This run uses the ASAP7 PDK with modified .lib files. The gates' delay, capacitance and power values were changed, so the results differ from those of the original ASAP7. The other PDK files (.lef, .gds, wire RC) are unchanged.

==> config.mk <==
export PLATFORM = asap7
export DESIGN_NAME = mux_table_arbiter
export DESIGN_NICKNAME = d
export VERILOG_FILES = /design/src/rtl/mux_table_arbiter.sv
export SDC_FILE = /design/constraint.sdc
export NUM_CORES = 1
export LEC_CHECK = 0
export ABC_AREA = 1
export BUFFER_PORTS_ARGS = -buffer_cell BUFx2_ASAP7_75t_R
export CAP_MARGIN = 10
export CORE_MARGIN = 1
export CORE_UTILIZATION = 55
export CORNER = WC
export CTS_CLUSTER_SIZE = 30
export DETAILED_ROUTE_END_ITERATION = 10
export GPL_TIMING_DRIVEN = 0
export PLACE_DENSITY = 0.92
export SKIP_CTS_REPAIR_TIMING = 1
export SYNTH_ARGS = -nofsm -noshare
export SYNTH_HDL_FRONTEND = slang
export SYNTH_SLANG_ARGS = --single-unit
export WC_NLDM_LIB_FILES = /design/modified/asap7sc7p5t_AO_RVT_SS_nldm_211120.lib /design/modified/asap7sc7p5t_INVBUF_RVT_SS_nldm_220122.lib /design/modified/asap7sc7p5t_OA_RVT_SS_nldm_211120.lib /design/modified/asap7sc7p5t_SIMPLE_RVT_SS_nldm_211120.lib /design/modified/asap7sc7p5t_SEQ_RVT_SS_nldm_220123.lib
==> constraint.sdc <==
# times in ps, capacitances in fF
create_clock -name clk -period 1417 [get_ports clk]
set_input_delay 70.85 -clock clk [delete_from_list [all_inputs] [get_ports clk]]
set_output_delay 70.85 -clock clk [all_outputs]
set_load 1 [all_outputs]
==> src/rtl/mux_table_arbiter.sv <==
// Round-robin arbiter that shares one 2-input logic-table evaluator among NREQ requesters.
// Each winner's operands are sampled at grant, evaluated once, and the result is held until acknowledged.
module mux_table_arbiter #(
    parameter int NREQ = 4,
    parameter int IDW  = 3
) (
    input  logic              clk,
    input  logic              rst_n,
    input  logic [NREQ-1:0]   req,
    input  logic [2*NREQ-1:0] d_in,
    input  logic [2*NREQ-1:0] f_in,
    output logic [NREQ-1:0]   gnt,
    output logic              y_out,
    output logic              y_valid,
    output logic [IDW-1:0]    y_id,
    input  logic              y_ack,
    output logic              busy
);

    typedef enum logic [1:0] {
        IDLE   = 2'd0,
        EVAL   = 2'd1,
        RESULT = 2'd2
    } state_t;

    state_t            state, state_nxt;
    logic [IDW-1:0]    ptr;
    logic [IDW-1:0]    id_q;
    logic [1:0]        op_q;
    logic [1:0]        func_q;

    logic [2*NREQ-1:0] req_dbl;
    logic              req_found;
    logic [IDW-1:0]    win_idx;
    int                win_sum;
    logic [2*NREQ-1:0] d_shift;
    logic [2*NREQ-1:0] f_shift;

    logic              xor_sel;
    logic              nornand_sel;
    logic              y_eval;

    // Evaluator: mux2_1 picks XOR/XNOR, mux2_2 picks NOR/NAND, final mux2 on func[1].
    assign xor_sel     = func_q[0] ? ~(op_q[1] ^ op_q[0]) : (op_q[1] ^ op_q[0]);
    assign nornand_sel = func_q[0] ? ~(op_q[1] & op_q[0]) : ~(op_q[1] | op_q[0]);
    assign y_eval      = func_q[1] ? nornand_sel : xor_sel;

    assign busy = (state != IDLE);

    // Rotating the doubled request vector puts ptr at bit 0, so the scan below is a plain priority search.
    assign req_dbl = {req, req} >> ptr;
    assign d_shift = d_in >> {win_idx, 1'b0};
    assign f_shift = f_in >> {win_idx, 1'b0};

    // NOTE: every variable written in a combinational block gets a default first, so no latch is inferred.
    always_comb begin
        req_found = 1'b0;
        win_idx   = '0;
        win_sum   = 0;
        for (int k = 0; k < NREQ; k++) begin
            if (!req_found && req_dbl[k]) begin
                req_found = 1'b1;
                win_sum   = int'(ptr) + k;
                if (win_sum >= NREQ) win_sum = win_sum - NREQ;
                win_idx   = IDW'(win_sum);
            end
        end
    end

    always_comb begin
        state_nxt = state;
        case (state)
            IDLE:    if (req_found) state_nxt = EVAL;
            EVAL:    state_nxt = RESULT;
            RESULT:  if (y_ack) state_nxt = IDLE;
            default: state_nxt = IDLE;
        endcase
    end

    // NOTE: sequential state uses non-blocking assignments so every register samples pre-edge values.
    always_ff @(posedge clk or negedge rst_n) begin
        if (!rst_n) begin
            state <= IDLE;
        end else begin
            state <= state_nxt;
        end
    end

    // NOTE: the captured operand/id registers are reset too, so nothing stale survives an aborted transaction.
    always_ff @(posedge clk or negedge rst_n) begin
        if (!rst_n) begin
            ptr     <= '0;
            id_q    <= '0;
            op_q    <= '0;
            func_q  <= '0;
            gnt     <= '0;
            y_out   <= 1'b0;
            y_valid <= 1'b0;
            y_id    <= '0;
        end else begin
            case (state)
                IDLE: begin
                    if (req_found) begin
                        op_q   <= d_shift[1:0];
                        func_q <= f_shift[1:0];
                        id_q   <= win_idx;
                        gnt    <= NREQ'(1) << win_idx;
                    end
                end
                EVAL: begin
                    gnt     <= '0;
                    y_out   <= y_eval;
                    y_id    <= id_q;
                    y_valid <= 1'b1;
                end
                RESULT: begin
                    if (y_ack) begin
                        y_valid <= 1'b0;
                        ptr     <= (y_id == IDW'(NREQ - 1)) ? '0 : y_id + IDW'(1);
                    end
                end
                default: ;
            endcase
        end
    end

endmodule

==> asap7_excerpts/config.mk <==
# Excerpt of asap7/config.mk
# A value set with ?= is a default, which the design's own settings replace.
export DONT_USE_CELLS          = *x1p*_ASAP7* *xp*_ASAP7*
export DONT_USE_CELLS          += SDF* ICG*
export PLACE_DENSITY ?= 0.60
export MIN_ROUTING_LAYER       ?= M2
export MIN_CLK_ROUTING_LAYER   ?= M4
export MAX_ROUTING_LAYER       ?= M7
==> asap7_excerpts/tech.lef <==
# Excerpt of asap7/lef/asap7_tech_1x_201209.lef
LAYER M1
  TYPE ROUTING ;
  DIRECTION VERTICAL ;
  PITCH 0.036 ;
  WIDTH 0.018 ;
END M1
LAYER M2
  TYPE ROUTING ;
  DIRECTION HORIZONTAL ;
  WIDTH 0.018 ;
  PITCH 0.045 0.036 ;
END M2
LAYER M3
  TYPE ROUTING ;
  DIRECTION VERTICAL ;
  PITCH 0.036 ;
  WIDTH 0.018 ;
END M3
LAYER M4
  TYPE ROUTING ;
  DIRECTION HORIZONTAL ;
  PITCH 0.048 ;
  WIDTH 0.024 ;
END M4
LAYER M5
  TYPE ROUTING ;
  DIRECTION VERTICAL ;
  PITCH 0.048 ;
  WIDTH 0.024 ;
END M5
LAYER M6
  TYPE ROUTING ;
  DIRECTION HORIZONTAL ;
  PITCH 0.064 ;
  WIDTH 0.032 ;
END M6
LAYER M7
  TYPE ROUTING ;
  DIRECTION VERTICAL ;
  PITCH 0.064 ;
  WIDTH 0.032 ;
  TYPE ROUTING ;
  DIRECTION VERTICAL ;
END M7
# Excerpt of asap7/lef/asap7sc7p5t_28_R_1x_220121a.lef
SITE asap7sc7p5t
  CLASS CORE ;
  SIZE 0.054 BY 0.270 ;
END asap7sc7p5t
==> asap7_excerpts/setRC.tcl <==
# Excerpt of asap7/setRC.tcl
# kohm/um and fF/um, for estimates until the routed wires are extracted.
set_layer_rc -layer M2 -resistance 4.62311E-02 -capacitance 1.84542E-01
set_layer_rc -layer M3 -resistance 3.63251E-02 -capacitance 1.53955E-01
set_layer_rc -layer M4 -resistance 2.03083E-02 -capacitance 1.89434E-01
set_layer_rc -layer M5 -resistance 1.93005E-02 -capacitance 1.71593E-01
set_layer_rc -layer M6 -resistance 1.18619E-02 -capacitance 1.76146E-01
set_layer_rc -layer M7 -resistance 1.25311E-02 -capacitance 1.47030E-01
set_wire_rc -signal -resistance 3.23151E-02 -capacitance 1.73323E-01
set_wire_rc -clock -resistance 5.13971E-02 -capacitance 1.44549E-01
==> asap7_excerpts/modified/cells.lib <==
/* modified .lib: these are not the original PDK's values */
/* An excerpt, not the whole library; the values are the modified ones that the flow read. It holds,
   for a selection of cell families, the type with the most total area after synthesis (run 1). Some
   cells of the worst setup path after layout (run 1) are included. Some of that path's arcs have
   their delay table, with only the index points near the path's slews and loads. The other tables
   are samples, cut to their first index points. Units and nominal conditions, the same in each
   file, are given once. Other cells, attributes and tables are omitted. */
/* /design/modified/asap7sc7p5t_AO_RVT_SS_nldm_211120.lib (modified) */
library (asap7sc7p5t_AO_RVT_SS_nldm_211120) {
  delay_model : table_lookup;
  capacitive_load_unit (1,ff);
  leakage_power_unit : "1pW";
  time_unit : "1ps";
  voltage_unit : "1V";
  nom_voltage : 0.63;
  lu_table_template (delay_template_7x7_x1) {
    variable_1 : input_net_transition;
    variable_2 : total_output_net_capacitance;
  }
  cell (AOI21x1_ASAP7_75t_R) {
    area : 0.11664;
    leakage_power () {
      value : 1772.59;
    }
    pin (Y) {
      direction : output;
      function : "(!A1 * !B) + (!A2 * !B)";
      max_capacitance : 23.04;
      timing () {
        related_pin : "A1";
        timing_sense : negative_unate;
        timing_type : combinational;
        cell_rise (delay_template_7x7_x1) {
          index_1 ("5, 10, 20");
          index_2 ("0.36, 0.72");
          values ( \
            "15.2965, 18.4184", \
            "16.8064, 19.9511", \
            "19.6639, 22.9621" \
          );
        }
      }
    }
    pin (A1) {
      direction : input;
      capacitance : 0.854443;
    }
    pin (A2) {
      direction : input;
      capacitance : 0.734842;
    }
    pin (B) {
      direction : input;
      capacitance : 0.88507;
    }
  }
}
/* /design/modified/asap7sc7p5t_INVBUF_RVT_SS_nldm_220122.lib (modified) */
library (asap7sc7p5t_INVBUF_RVT_SS_nldm_211120) {
  lu_table_template (delay_template_7x7_x1) {
    variable_1 : input_net_transition;
    variable_2 : total_output_net_capacitance;
  }
  cell (BUFx12f_ASAP7_75t_R) {
    area : 0.26244;
    leakage_power () {
      value : 11315.4;
    }
    pin (Y) {
      direction : output;
      function : "A";
      max_capacitance : 368.64;
      timing () {
        related_pin : "A";
        timing_sense : positive_unate;
        timing_type : combinational;
        cell_fall (delay_template_7x7_x1) {
          index_1 ("5, 10, 20, 40, 80");
          index_2 ("5.76, 11.52, 23.04");
          values ( \
            "20.8488, 23.921, 29.0109", \
            "22.4388, 25.4927, 30.6559", \
            "25.5722, 28.6353, 33.7425", \
            "31.5966, 34.73, 39.8696", \
            "40.3633, 43.6649, 49.054" \
          );
        }
      }
    }
    pin (A) {
      direction : input;
      capacitance : 2.04524;
    }
  }
  cell (INVx1_ASAP7_75t_R) {
    area : 0.04374;
    leakage_power () {
      value : 608.156;
    }
    pin (Y) {
      direction : output;
      function : "!A";
      max_capacitance : 46.08;
      timing () {
        related_pin : "A";
        timing_sense : negative_unate;
        timing_type : combinational;
        cell_fall (delay_template_7x7_x1) {
          index_1 ("20, 40, 80");
          index_2 ("1.44, 2.88");
          values ( \
            "25.2043, 35.4177", \
            "34.3589, 46.6093", \
            "47.0922, 64.2806" \
          );
        }
      }
    }
    pin (A) {
      direction : input;
      capacitance : 0.463013;
    }
  }
}
/* /design/modified/asap7sc7p5t_OA_RVT_SS_nldm_211120.lib (modified) */
library (asap7sc7p5t_OA_RVT_SS_nldm_211120) {
  lu_table_template (delay_template_7x7_x1) {
    variable_1 : input_net_transition;
    variable_2 : total_output_net_capacitance;
  }
  power_lut_template (power_template_7x7_x1) {
    variable_1 : input_transition_time;
    variable_2 : total_output_net_capacitance;
  }
  cell (OA21x2_ASAP7_75t_R) {
    area : 0.10206;
    pin (Y) {
      direction : output;
      function : "(A1 * B) + (A2 * B)";
      max_capacitance : 92.16;
      timing () {
        related_pin : "A1";
        timing_sense : positive_unate;
        timing_type : combinational;
        cell_rise (delay_template_7x7_x1) {
          index_1 ("20, 40");
          index_2 ("1.44, 2.88");
          values ( \
            "28.4964, 33.1802", \
            "33.7949, 38.4623" \
          );
        }
      }
    }
    pin (A1) {
      direction : input;
      capacitance : 0.584826;
    }
    pin (A2) {
      direction : input;
      capacitance : 0.618933;
    }
    pin (B) {
      direction : input;
      capacitance : 0.606033;
    }
  }
  cell (OAI21x1_ASAP7_75t_R) {
    area : 0.11664;
    leakage_power () {
      value : 1756.47;
    }
    pin (Y) {
      direction : output;
      function : "(!A1 * !A2) + (!B)";
      max_capacitance : 46.08;
      internal_power () {
        related_pin : "B";
        when : "(!A1 * A2)";
        rise_power (power_template_7x7_x1) {
          index_1 ("5, 10, 20");
          index_2 ("0.72, 1.44");
          values ( \
            "0.273329, 0.276749", \
            "0.26847, 0.271883", \
            "0.261918, 0.266515" \
          );
        }
      }
    }
    pin (A1) {
      direction : input;
      capacitance : 1.17219;
    }
    pin (A2) {
      direction : input;
      capacitance : 0.996778;
    }
    pin (B) {
      direction : input;
      capacitance : 1.33102;
    }
  }
}
/* /design/modified/asap7sc7p5t_SIMPLE_RVT_SS_nldm_211120.lib (modified) */
library (asap7sc7p5t_SIMPLE_RVT_SS_nldm_211120) {
  lu_table_template (delay_template_7x7_x1) {
    variable_1 : input_net_transition;
    variable_2 : total_output_net_capacitance;
  }
  power_lut_template (power_template_7x7_x1) {
    variable_1 : input_transition_time;
    variable_2 : total_output_net_capacitance;
  }
  cell (AND2x2_ASAP7_75t_R) {
    area : 0.08748;
    leakage_power () {
      value : 3681.29;
    }
    pin (Y) {
      direction : output;
      function : "(A * B)";
      max_capacitance : 92.16;
      timing () {
        related_pin : "A";
        timing_sense : positive_unate;
        timing_type : combinational;
        cell_rise (delay_template_7x7_x1) {
          index_1 ("5, 10, 20");
          index_2 ("1.44, 2.88");
          values ( \
            "33.7146, 40.4748", \
            "35.4136, 42.1704", \
            "38.5347, 45.2705" \
          );
        }
      }
    }
    pin (A) {
      direction : input;
      capacitance : 0.335622;
    }
    pin (B) {
      direction : input;
      capacitance : 0.367791;
    }
  }
  cell (NAND2x1_ASAP7_75t_R) {
    area : 0.08748;
    leakage_power () {
      value : 1642.04;
    }
    pin (Y) {
      direction : output;
      function : "(!A) + (!B)";
      max_capacitance : 46.08;
      timing () {
        related_pin : "A";
        timing_sense : negative_unate;
        timing_type : combinational;
        cell_rise (delay_template_7x7_x1) {
          index_1 ("10, 20, 40");
          index_2 ("1.44, 2.88, 5.76");
          values ( \
            "24.8196, 35.6421, 56.9221", \
            "28.8889, 39.7117, 61.1049", \
            "37.4243, 48.435, 69.4057" \
          );
        }
      }
    }
    pin (A) {
      direction : input;
      capacitance : 0.712172;
    }
    pin (B) {
      direction : input;
      capacitance : 0.711822;
    }
  }
  cell (NOR2x1_ASAP7_75t_R) {
    area : 0.08748;
    leakage_power () {
      value : 1961.17;
    }
    pin (Y) {
      direction : output;
      function : "(!A * !B)";
      max_capacitance : 46.08;
      timing () {
        related_pin : "A";
        timing_sense : negative_unate;
        timing_type : combinational;
        cell_rise (delay_template_7x7_x1) {
          index_1 ("10, 20");
          index_2 ("0.72, 1.44");
          values ( \
            "19.7825, 25.732", \
            "23.3708, 29.3647" \
          );
        }
      }
      internal_power () {
        related_pin : "B";
        rise_power (power_template_7x7_x1) {
          index_1 ("5, 10");
          index_2 ("0.72, 1.44");
          values ( \
            "0.14146, 0.143519", \
            "0.137667, 0.140137" \
          );
        }
      }
    }
    pin (A) {
      direction : input;
      capacitance : 0.968411;
    }
    pin (B) {
      direction : input;
      capacitance : 0.984324;
    }
  }
  cell (OR3x1_ASAP7_75t_R) {
    area : 0.08748;
    leakage_power () {
      value : 1658.4;
    }
    pin (Y) {
      direction : output;
      function : "(A) + (B) + (C)";
      max_capacitance : 46.08;
      timing () {
        related_pin : "A";
        timing_sense : positive_unate;
        timing_type : combinational;
        cell_rise (delay_template_7x7_x1) {
          index_1 ("5, 10, 20");
          index_2 ("0.72, 1.44");
          values ( \
            "15.9782, 20.026", \
            "17.4267, 21.4944", \
            "20.3154, 24.3616" \
          );
        }
      }
    }
    pin (A) {
      direction : input;
      capacitance : 0.411884;
    }
    pin (B) {
      direction : input;
      capacitance : 0.383177;
    }
    pin (C) {
      direction : input;
      capacitance : 0.383568;
    }
  }
  cell (TIEHIx1_ASAP7_75t_R) {
    area : 0.04374;
    leakage_power () {
      value : 1.03824;
    }
    pin (H) {
      direction : output;
      function : "1";
    }
  }
  cell (XNOR2x2_ASAP7_75t_R) {
    area : 0.16038;
    leakage_power () {
      value : 4690.34;
    }
    pin (Y) {
      direction : output;
      function : "(A * B) + (!A * !B)";
      max_capacitance : 92.16;
      timing () {
        related_pin : "A";
        timing_sense : positive_unate;
        timing_type : combinational;
        when : "B";
        cell_rise (delay_template_7x7_x1) {
          index_1 ("5, 10, 20");
          index_2 ("1.44, 2.88");
          values ( \
            "25.4585, 30.1568", \
            "26.515, 31.215", \
            "28.5974, 33.2888" \
          );
        }
      }
    }
    pin (A) {
      direction : input;
      capacitance : 1.00143;
    }
    pin (B) {
      direction : input;
      capacitance : 0.953258;
    }
  }
}
/* /design/modified/asap7sc7p5t_SEQ_RVT_SS_nldm_220123.lib (modified) */
library (asap7sc7p5t_SEQ_RVT_SS_nldm_220123) {
  lu_table_template (delay_template_7x7) {
    variable_1 : input_net_transition;
    variable_2 : total_output_net_capacitance;
  }
  power_lut_template (passive_power_template_7x1) {
    variable_1 : input_transition_time;
  }
  cell (DFFASRHQNx1_ASAP7_75t_R) {
    area : 0.37908;
    leakage_power () {
      value : 4725.18;
    }
    pin (QN) {
      direction : output;
      function : "IQN";
      max_capacitance : 46.08;
      timing () {
        related_pin : "CLK";
        timing_sense : non_unate;
        timing_type : rising_edge;
        cell_fall (delay_template_7x7) {
          index_1 ("40, 80");
          index_2 ("1.44, 2.88");
          values ( \
            "107.241, 122.164", \
            "118.845, 133.77" \
          );
        }
      }
    }
    pin (CLK) {
      direction : input;
      capacitance : 0.429642;
      internal_power () {
        when : "(!D * !RESETN * !SETN * !QN)";
        rise_power (passive_power_template_7x1) {
          index_1 ("5, 10");
          values ( \
            "0.208023, 0.206482" \
          );
        }
      }
    }
    pin (D) {
      direction : input;
      capacitance : 0.522533;
    }
    pin (RESETN) {
      direction : input;
      capacitance : 0.696985;
    }
    pin (SETN) {
      direction : input;
      capacitance : 1.01615;
    }
    ff (IQN,IQNN) {
      clear : "!SETN";
      clocked_on : "CLK";
      next_state : "!D";
      preset : "!RESETN";
    }
  }
}
# results with the modified .lib
# Cells and area after synthesis (run 1), for the excerpt's cell types
[synth_cell_usage]
columns = ["cell_type", "count", "total_area_um2"]
rows = [
  ["DFFASRHQNx1", 18, 6.823],
  ["OAI21x1", 31, 3.616],
  ["NOR2x1", 16, 1.400],
  ["NAND2x1", 15, 1.312],
  ["INVx1", 22, 0.962],
  ["OA21x2", 9, 0.919],
  ["AOI21x1", 5, 0.583],
  ["BUFx12f", 2, 0.525],
  ["OR3x1", 5, 0.437],
  ["XNOR2x2", 2, 0.321],
  ["AND2x2", 3, 0.262],
  ["TIEHIx1", 1, 0.044],
  ["types not in the excerpt (16)", 35, 4.082],
  ["all cells", 164, 21.287],
]

# Cell delays on the worst setup path of the routed design (run 1)
# Loads are pin plus wire capacitance. Wire resistance can move a delay away from a plain table lookup.
[layout_launch]
path_type = "register to register"
launch_clk_at_ps = 56.5
[layout_path_arcs]
columns = ["cell_type", "pins", "edge_in_out", "wire_delay_in_ps", "input_slew_ps", "load_cap_fF", "arc_delay_ps"]
rows = [
  ["DFFASRHQNx1", "CLK->QN", "rise->fall", 0.0, 42.1, 2.24, 116.0],
  ["BUFx12f", "A->Y", "fall->fall", 0.2, 56.9, 7.90, 36.0],
  ["BUFx12f", "A->Y", "fall->fall", 1.4, 15.6, 11.43, 26.3],
  ["NOR2x1", "A->Y", "fall->rise", 1.5, 17.3, 1.04, 25.0],
  ["OAI21x1", "A2->Y", "rise->fall", 0.1, 32.1, 2.06, 19.2],
  ["NAND2x1", "A->Y", "fall->rise", 0.3, 27.0, 2.87, 42.6],
  ["INVx1", "A->Y", "rise->fall", 0.1, 60.6, 1.52, 41.6],
  ["OAI21x1", "B->Y", "fall->rise", 0.2, 44.0, 2.85, 23.1],
  ["NAND2x1", "B->Y", "rise->fall", 0.4, 44.6, 1.36, 26.3],
  ["NAND2x2", "A->Y", "fall->rise", 0.1, 29.0, 10.23, 59.2],
  ["NOR2x1", "B->Y", "rise->fall", 1.9, 99.7, 1.21, 45.5],
  ["OAI21x1", "A1->Y", "fall->rise", 0.1, 45.1, 0.67, 20.5],
  ["OA21x2", "A1->Y", "rise->rise", 0.1, 23.9, 0.57, 26.7],
]
[layout_capture]
arrival_time_ps = 571.1
required_ps = 1445.2
path_slack_ps = 874.1

# results with the modified .lib
==> flow_summary.yaml, run 1 <==
cells_and_area:
  multi_input_area_um2: 12.1
  finalNetCount: 240
  fill_cells: 181
  fin_cells: 260
  final_cell_area_um2: 25.9
  n_antenna_cell: 0
  drive_gt1_frac: 0.338
  area_delta_synth_final_pct: 21.4
  seqCellArea_um2: 6.82
timing:
  fmaxAchievable_mhz: 1840
  setup-violations-final: 0
  rsz0062_at_grt: "false"
  clock_skew_ps: 5.04
  hold_viol_final: 0
  drv_slew: 0
  worst_pin_slew_ps: 138
  fin_crit_sh: 0.383
  maxSlewHeadroom: 0.569
  min_period_ps: 543
  setup_slack_ps: 874
  final.setup.tns_ps: 0
grt:
  grt_util_all_layers: 0.0646
  grt_overflow: 0
  grt_pass1_wl_um: 589
  grt_max_degree: 19
  grt_pass1_vias: 1434
setup_path:
  crit_path_top_delay_cell: "DFFASRHQNx1"
  crit_path_end_kind: "register"
  worstPathCellList: "BUFx12f, BUFx12f, NOR2x1, OAI21x1, NAND2x1, INVx1, OAI21x1, NAND2x1, NAND2x2, NOR2x1, OAI21x1, OA21x2"
  r2r.worst_path.cells: 12
  critPathLaunch: "ptr[0]"
  reg2reg_slack_ps: 874
  crit_arrival_ps: 571
  crit_top_cell: "OAI21x1"
  worstSetupStartpointType: "register"
  r2r-end: "func_q[1]"
  critical_path_class: "register to register"
  worstPathRequired_ps: 1445
  r2r-start: "ptr[0]"
  critPathMaxStageDelay_ps: 116
  worst-path-max-fanout: 10
  crit_path_end: "func_q[1]"
yosys:
  synth_comb_area_leader: "compound AO/OA/AOI/OAI gates"
  syn_area_per_cell_um2: 0.130
  synth_xor_area_frac: 0.0226
  ys_types: 28
  async_reset_ff_frac: 1.00
  ys_warn_count: 1
  synth.top_cell.area_share: 0.321
  synthAdderAreaFrac: 0
  ys_ff_latch: 18
  ys_top_cells_by_area: "DFFASRHQNx1 32%, OAI21x1 17%, NOR2x1 6.6%"
  yosysMostFrequentCell: "OAI21x1"
  synth_top_area_cell: "DFFASRHQNx1"
  syn-cell-area_um2: 21.3
  synth_ff_type: "DFFASRHQNx1"
  synth-simple-area-share: 0.265
  synth_commonest_cells: "31 x OAI21x1, 22 x INVx1, 18 x DFFASRHQNx1, 16 x NOR2x1, 15 x NAND2x1"
  syn_inst: 164
  synth_compound_gate_area_share: 0.283
  seq_area_frac_synth: 0.321
run_status:
  status: "finished, final reports clean"
clock_network:
  h-tree-depth: 1
  cts-root-buf: "BUFx2"
  cts_buffers: 3
  insertion_delay_ps: 57
  cts_buffer_depth: 2
  path_clk_slew_ps: 42
  cts_sinks: 18
  cts_tree: "built"
routing:
  vias: 1476
  drc: 0
  first_iter_violations: 30
  post_drt_via_cell_ratio: 5.68
  firstDrtPassIters: 2
  highest_layer: "M5"
  m3_wirelength_um: 150
  wl_m2_um: 129
  drtAntennaViolNets: 0
  finalWirelength_um: 324
  route.m4.wl_um: 34
  wl_per_cell_um: 1.25
floorplan:
  die_x_um: 8.22
  rows: 22
  ioPinCount: 33
  core-area_um2: 36.6
  dieArea_um2: 67.6
  start_util: 0.582
  die_h_um: 8.22
place:
  gp_congestion: 0.489
  hpwlAfterDp_um: 278
  postPlaceCellArea_um2: 25.6
  placedCellCount: 256
  pre_cts_ws_ps: 881
  portBuffers: 31
power:
  ir_drop_v: 0.00142
  power.density_nw_per_um2: 4230
  p_leak_uw: 0.263
flow_run:
  maxCapViolations: 0
hold_path:
  min_path_type: "input port to asynchronous set/reset pin"
[metrics by stage]
step	hold slack [ps]	util	power, µW
after global placement	81.2	0.699	104
final	10.8	0.707	109
after detailed placement	82.7	0.699	105
after global routing	9.07	0.707	115
after floorplan	41.2	-	95.4
after CTS	11.0	0.707	110
[cell usage in the layout (no fill, tap or decap)]
master        n
OAI21x1      31
BUFx12f       2
NOR3x1        1
BUFx4f        1
INVx2         5
INVx3         1
INVx8         1
BUFx2        35
AO21x1        4
AOI21x1       5
XNOR2x2       2
OA21x2        9
NAND2x2       6
NOR2x2        2
TIEHIx1      18
NOR2x1       16
AND2x2        3
OR3x1         5
OA211x2       1
OAI22x1       3
NAND2x1      15
NAND3x1       4
OR2x2         3
INVx5         1
INVx1        22
TIELOx1       1
DFFASRHQNx1  18
XOR2x2        1
[cell type report]
class | count | area share
buffer | 4 | 0.0276
clock buffer | 3 | 0.00846
clock inverter | 1 | 0.00226
inverter | 29 | 0.0587
multi-input combinational | 111 | 0.470
sequential | 18 | 0.264
tap | 44 | 0.0496
tie | 19 | 0.0321
timing repair buffer | 31 | 0.0874
[where the power goes]
part | internal [µW] | total [µW] | switching (µW) | leakage (µW)
registers | 19.3 | 23.1 | 3.69 | 0.0500
clock network | 1.48 | 4.97 | 3.49 | 0.00344
logic | 31.7 | 81.2 | 49.2 | 0.209
[state kept, by name (all words and copies together) (netlist names)]
signal and cells:
state 2, y_out 1, y_id 2, ptr 2, op_q 2, gnt 4
id_q 2, func_q 2, y_valid 1
[critical path, delay by kind of cell, from the launching register on]
kind / cells / cell delay [ps]
AO/OA/AOI/OAI: 4 / 90
buffers and inverters: 3 / 104
AND/OR/NAND/NOR: 5 / 199
flip-flops: 1 / 116
[logic make-up after synthesis]
| group | Yosys count |
|---|---|
| flops | 18 |
| xor+xnor | 3 |
| compound gates | 53 |
| simple gates | 55 |
| buf+inv | 33 |
| other cells | 2 |
[worst min-delay path by stage]
stage                     startpoint  cells past startpoint   endpoint
after global placement        gnt[0]                      1     gnt[0]
final                          rst_n                      1     ptr[1]
after global routing           rst_n                      1     ptr[1]
after CTS                      rst_n                      1     ptr[1]
after floorplan                rst_n                      0  func_q[0]
after detailed placement      gnt[2]                      1     gnt[2]
[metal layers]
layer | vias to the layer above | global-route usage
M1 | 608 | -
M2 | 785 | 0.149
M3 | 72 | 0.123
M4 | 11 | 0.0301
M5 | 0 | 0.0142
M6 | 0 | 0
M7 | - | 0
Power figures use the tool's default switching activity.
==> run 2: changes to the inputs <==
- ABC_AREA: 1 -> 0
- CORE_UTILIZATION: 55 -> 53
- clock period: 1417 -> 500 ps (I/O delays scaled with it)
# results with the modified .lib
==> flow_summary.yaml, run 2 <==
routing:
  m3_wirelength_um: 149
  finalWirelength_um: 304
  firstDrtPassIters: 2
  route.m4.wl_um: 33
  post_drt_via_cell_ratio: 5.89
  first_iter_violations: 38
  wl_per_cell_um: 1.43
  wl_m2_um: 96
  vias: 1248
  drtAntennaViolNets: 0
  drc: 0
  highest_layer: "M5"
cells_and_area:
  layout_commonest_cell: "BUFx2"
  layout_common_cells: "39 x BUFx2, 18 x DFFASRHQNx1, 18 x TIEHIx1"
  final_cell_area_um2: 20.7
  finalNetCount: 196
  largest_register: "gnt"
  fill_cells: 158
  multi_input_area_um2: 7.48
  seqCellArea_um2: 6.82
  n_antenna_cell: 0
  drive_gt1_frac: 0.395
  largest_reg_flops: 4
  area_delta_synth_final_pct: 29.1
setup_path:
  crit_arrival_ps: 464
  worstSetupStartpointType: "register"
  worst-path-max-fanout: 4
  crit_path_end_kind: "register"
  reg2reg_slack_ps: 70
  worstPathRequired_ps: 534
  critical_path_class: "register to register"
grt:
  grt_pass1_vias: 1252
  grt_max_degree: 19
  grt_util_all_layers: 0.0662
  grt_overflow: 0
  grt_pass1_wl_um: 497
yosys:
  synth_compound_gate_area_share: 0.303
  ys_ff_latch: 18
  synth_commonest_cells: "18 x DFFASRHQNx1, 15 x AO21x1, 15 x INVx1, 9 x OA211x2, 8 x NOR2x1"
  syn-cell-area_um2: 16.0
  synth-simple-area-share: 0.135
  syn_area_per_cell_um2: 0.137
  synth_ff_type: "DFFASRHQNx1"
  async_reset_ff_frac: 1.00
  synth_comb_area_leader: "compound AO/OA/AOI/OAI gates"
  synthAdderAreaFrac: 0.00818
  synth.top_cell.area_share: 0.425
  synth_top_area_cell: "DFFASRHQNx1"
  synth_xor_area_frac: 0.0200
  ys_warn_count: 1
  ys_top_cells_by_area: "DFFASRHQNx1 43%, AO21x1 8.2%, OA211x2 6.5%"
  ys_types: 27
  yosysMostFrequentCell: "DFFASRHQNx1"
  seq_area_frac_synth: 0.425
  syn_inst: 117
flow_run:
  maxCapViolations: 0
floorplan:
  ioPinCount: 33
  dieArea_um2: 56.3
  die_h_um: 7.50
  core-area_um2: 29.5
  rows: 20
  start_util: 0.545
  die_x_um: 7.50
timing:
  drv_slew: 0
  min_period_ps: 430
  worst_pin_slew_ps: 105
  maxSlewHeadroom: 0.670
  fin_crit_sh: 0.859
  clock_skew_ps: 4.99
  setup_slack_ps: 70.4
  hold_viol_final: 0
  fmaxAchievable_mhz: 2330
  final.setup.tns_ps: 0
  rsz0062_at_grt: "false"
  setup-violations-final: 0
  whs_ps: 3.65
place:
  pre_cts_ws_ps: 78.4
  hpwlAfterDp_um: 250
  postPlaceCellArea_um2: 20.2
  gp_congestion: 0.489
  portBuffers: 31
clock_network:
  path_clk_slew_ps: 43
  cts_sinks: 18
  cts-root-buf: "BUFx2"
  cts_tree: "built"
  insertion_delay_ps: 57
  cts_buffers: 3
  h-tree-depth: 1
  cts_buffer_depth: 2
hold_path:
  min_path_type: "input port to register"
power:
  p_leak_uw: 0.203
  finalPower_uw: 183
  power.density_nw_per_um2: 8840
  ir_drop_v: 0.00453
run_status:
  status: "finished, final reports clean"
-- run 2: changes by cell type after synthesis, moves of 6 or more --
cell     delta
INVx1       -7
NAND2x1    -10
OA21x2      -6
NOR2x1      -8
OA211x2     +8
AO21x1     +11
AO221x1     +6
OAI21x1    -28
-- run 2: routing by layer --
metal,vias up,track usage
M7,-,0
M4,25,0.0247
M6,0,0
M1,490,-
M3,88,0.136
M5,0,0.0385
M2,645,0.126
-- run 2: worst paths after layout --
check,start,endpoint,depth (start not counted)
worst max-delay path,ptr[1],func_q[1],6
worst min-delay path,y_ack,state[1],4
worst max register to register,ptr[1],func_q[1],6
worst min register to register,id_q[0],id_q[0],1
max in group asynchronous,rst_n,gnt[2],3
min in group asynchronous,rst_n,y_valid,3
-- run 2: cells by family after synthesis --
| group | after synthesis |
|---|---|
| AOI/OAI and AO/OA | 43 |
| buffers and inverters | 27 |
| and+or+nand+nor | 24 |
| DFF | 18 |
| xor gates and xnor gates | 2 |
| other | 2 |
| adders and majority gates | 1 |
-- run 2: metrics by stage --
| step | std cells | util |
|---|---|---|
| after floorplan | 134 | - |
| after global placement | 205 | 0.686 |
| after detailed placement | 205 | 0.686 |
| after CTS | 209 | 0.696 |
| after global routing | 212 | 0.703 |
| final | 212 | 0.703 |
-- run 2: worst max-delay path, cell delays in order, from the launching register on --
cell         delay, ps
DFFASRHQNx1        123
INVx2               31
AO221x1             67
AOI22x1             46
AND2x2              58
AO221x1             58
BUFx3               24
-- run 2: report_power, final --
part	internal [µW]	leakage, µW	switching, µW	total, µW
Clock	4.20	0.00344	10.2	14.4
Sequential	54.7	0.0495	16.1	70.9
Combinational	52.1	0.150	45.5	97.7
-- run 2: layout make-up --
cell class                 count  area share
buffer                         9      0.0394
clock buffer                   3      0.0106
clock inverter                 1     0.00282
inverter                      18      0.0401
multi-input combinational     70       0.361
sequential                    18       0.330
tap                           40      0.0563
tie                           19      0.0401
timing repair buffer          34       0.120
==> run 3: changes to the inputs <==
- CELL_PAD_IN_SITES_DETAIL_PLACEMENT: default -> 1
- CELL_PAD_IN_SITES_GLOBAL_PLACEMENT: default -> 1
- CORE_MARGIN: 1 -> 1.2
- CORE_UTILIZATION: 53 -> 41
- PLACE_DENSITY: 0.92 -> 0.91
# results with the modified .lib
==> flow_summary.yaml, run 3 (synthesis gave the netlist of run 2 again) <==
run_status:
  status: "finished, final reports clean"
power:
  switching_share: 0.393
  p_leak_uw: 0.204
  pwr-share-seq: 0.386
  ir_drop_v: 0.00200
  power.density_nw_per_um2: 8770
  internal-power_uw: 111
  finalPower_uw: 183
  clkPwrFrac: 0.080
  p_sw_uw: 72.1
  pwr-share-comb: 0.534
clock_network:
  cts_sinks: 18
  cts_buffer_depth: 2
  h-tree-depth: 1
  cts-root-buf: "BUFx2"
  path_clk_slew_ps: 44
  insertion_delay_ps: 59
  cts_tree: "built"
  cts_buffers: 3
setup_path:
  r2r.worst_path.cells: 6
  worst-path-max-fanout: 6
  crit_path_end_kind: "register"
  r2r-start: "ptr[1]"
  reg2reg_slack_ps: 68
  worstSetupStartpointType: "register"
  critical_path_class: "register to register"
  r2r-end: "func_q[0]"
  crit_arrival_ps: 467
  worstPathRequired_ps: 535
timing:
  drv_slew: 0
  rsz0062_at_grt: "false"
  maxSlewHeadroom: 0.673
  setup-violations-final: 0
  fmaxAchievable_mhz: 2310
  clock_skew_ps: 5.38
  min_period_ps: 432
  fin_crit_sh: 0.865
  worst_pin_slew_ps: 105
  hold_viol_final: 0
  final.setup.tns_ps: 0
routing:
  post_drt_via_cell_ratio: 5.73
  finalWirelength_um: 342
  drtAntennaViolNets: 0
  drc: 0
  vias: 1244
  wl_per_cell_um: 1.58
  first_iter_violations: 24
  firstDrtPassIters: 3
place:
  hpwlAfterDp_um: 284
  placedCellCount: 209
  portBuffers: 31
  postPlaceCellArea_um2: 20.3
  gp_congestion: 0.499
grt:
  grt_pass1_vias: 1256
  grt_pass1_wl_um: 568
  grt_max_degree: 19
  grt_overflow: 0
  grt_util_all_layers: 0.0590
floorplan:
  ioPinCount: 33
  dieArea_um2: 74.9
  start_util: 0.435
  rows: 22
  die_x_um: 8.65
  core-area_um2: 36.9
  die_h_um: 8.65
cells_and_area:
  final_cell_area_um2: 20.9
  layout_commonest_cell: "BUFx2"
  layout_common_cells: "40 x BUFx2, 18 x DFFASRHQNx1, 18 x TIEHIx1"
  fin_cells: 217
  largest_reg_flops: 4
  finalNetCount: 197
  final_util: 0.566
  n_antenna_cell: 0
  drive_gt1_frac: 0.399
  area_delta_synth_final_pct: 30.3
  fill_cells: 292
  largest_register: "gnt"
hold_path:
  min_path_type: "input port to asynchronous set/reset pin"
flow_run:
  maxCapViolations: 0
## run 3: changes by cell type in the layout (fill, tap and decap cells not counted)
cell,previous run,this run
BUFx2,39,40
## run 3: power by group through the flow
stage / combinational [µW] / sequential (µW) / clock (µW)
floorplan: 80.9 / 69.3 / 0
global placement: 96.2 / 71.1 / 0
detailed placement: 98.2 / 71.8 / 0
CTS: 98.6 / 70.9 / 14.9
global route: 105 / 72.4 / 15.8
finish: 97.9 / 70.8 / 14.6
## run 3: how the worst max path moves through the flow
stage | from | to | cells past startpoint
4_1_cts | ptr[1] | op_q[1] | 6
6_report | ptr[1] | func_q[0] | 6
2_1_floorplan | ptr[1] | func_q[1] | 6
3_5_place_dp | ptr[1] | op_q[1] | 6
3_3_place_gp | ptr[1] | op_q[1] | 6
5_1_grt | ptr[1] | func_q[0] | 6
## run 3: metal layers
| metal | track usage | wire, µm | vias to the layer above |
|---|---|---|---|
| M3 | 0.119 | 166 | 65 |
| M2 | 0.111 | 117 | 674 |
| M5 | 0.0332 | 17 | 0 |
| M1 | - | - | 492 |
| M7 | 0 | 0 | - |
| M4 | 0.0259 | 41 | 13 |
| M6 | 0 | 0 | 0 |
## run 3: worst max-delay path: stages (launching register included)
cell and delay (ps):
DFFASRHQNx1 127, INVx2 35, AO221x1 50, AOI22x1 37, NOR2x1 57, AO221x1 77
BUFx3 24
## run 3: final cells by class
cell class / instances / area [µm²] / area share
Tie cell: 19 / 0.831 / 0.0398
Sequential cell: 18 / 6.82 / 0.327
Clock buffer: 3 / 0.219 / 0.0105
Tap cell: 44 / 1.28 / 0.0614
Multi-Input combinational cell: 70 / 7.48 / 0.358
Clock inverter: 1 / 0.0583 / 0.00279
Timing Repair Buffer: 35 / 2.55 / 0.122
Inverter: 18 / 0.831 / 0.0398
Buffer: 9 / 0.816 / 0.0391
## run 3: metrics by stage
stage	hold WS, ps	setup WS, ps
2_1_floorplan	-4.66	103
3_3_place_gp	39.9	82.8
3_5_place_dp	41.0	74.0
4_1_cts	-37.6	68.4
5_1_grt	1.85	49.0
6_report	0.923	67.6
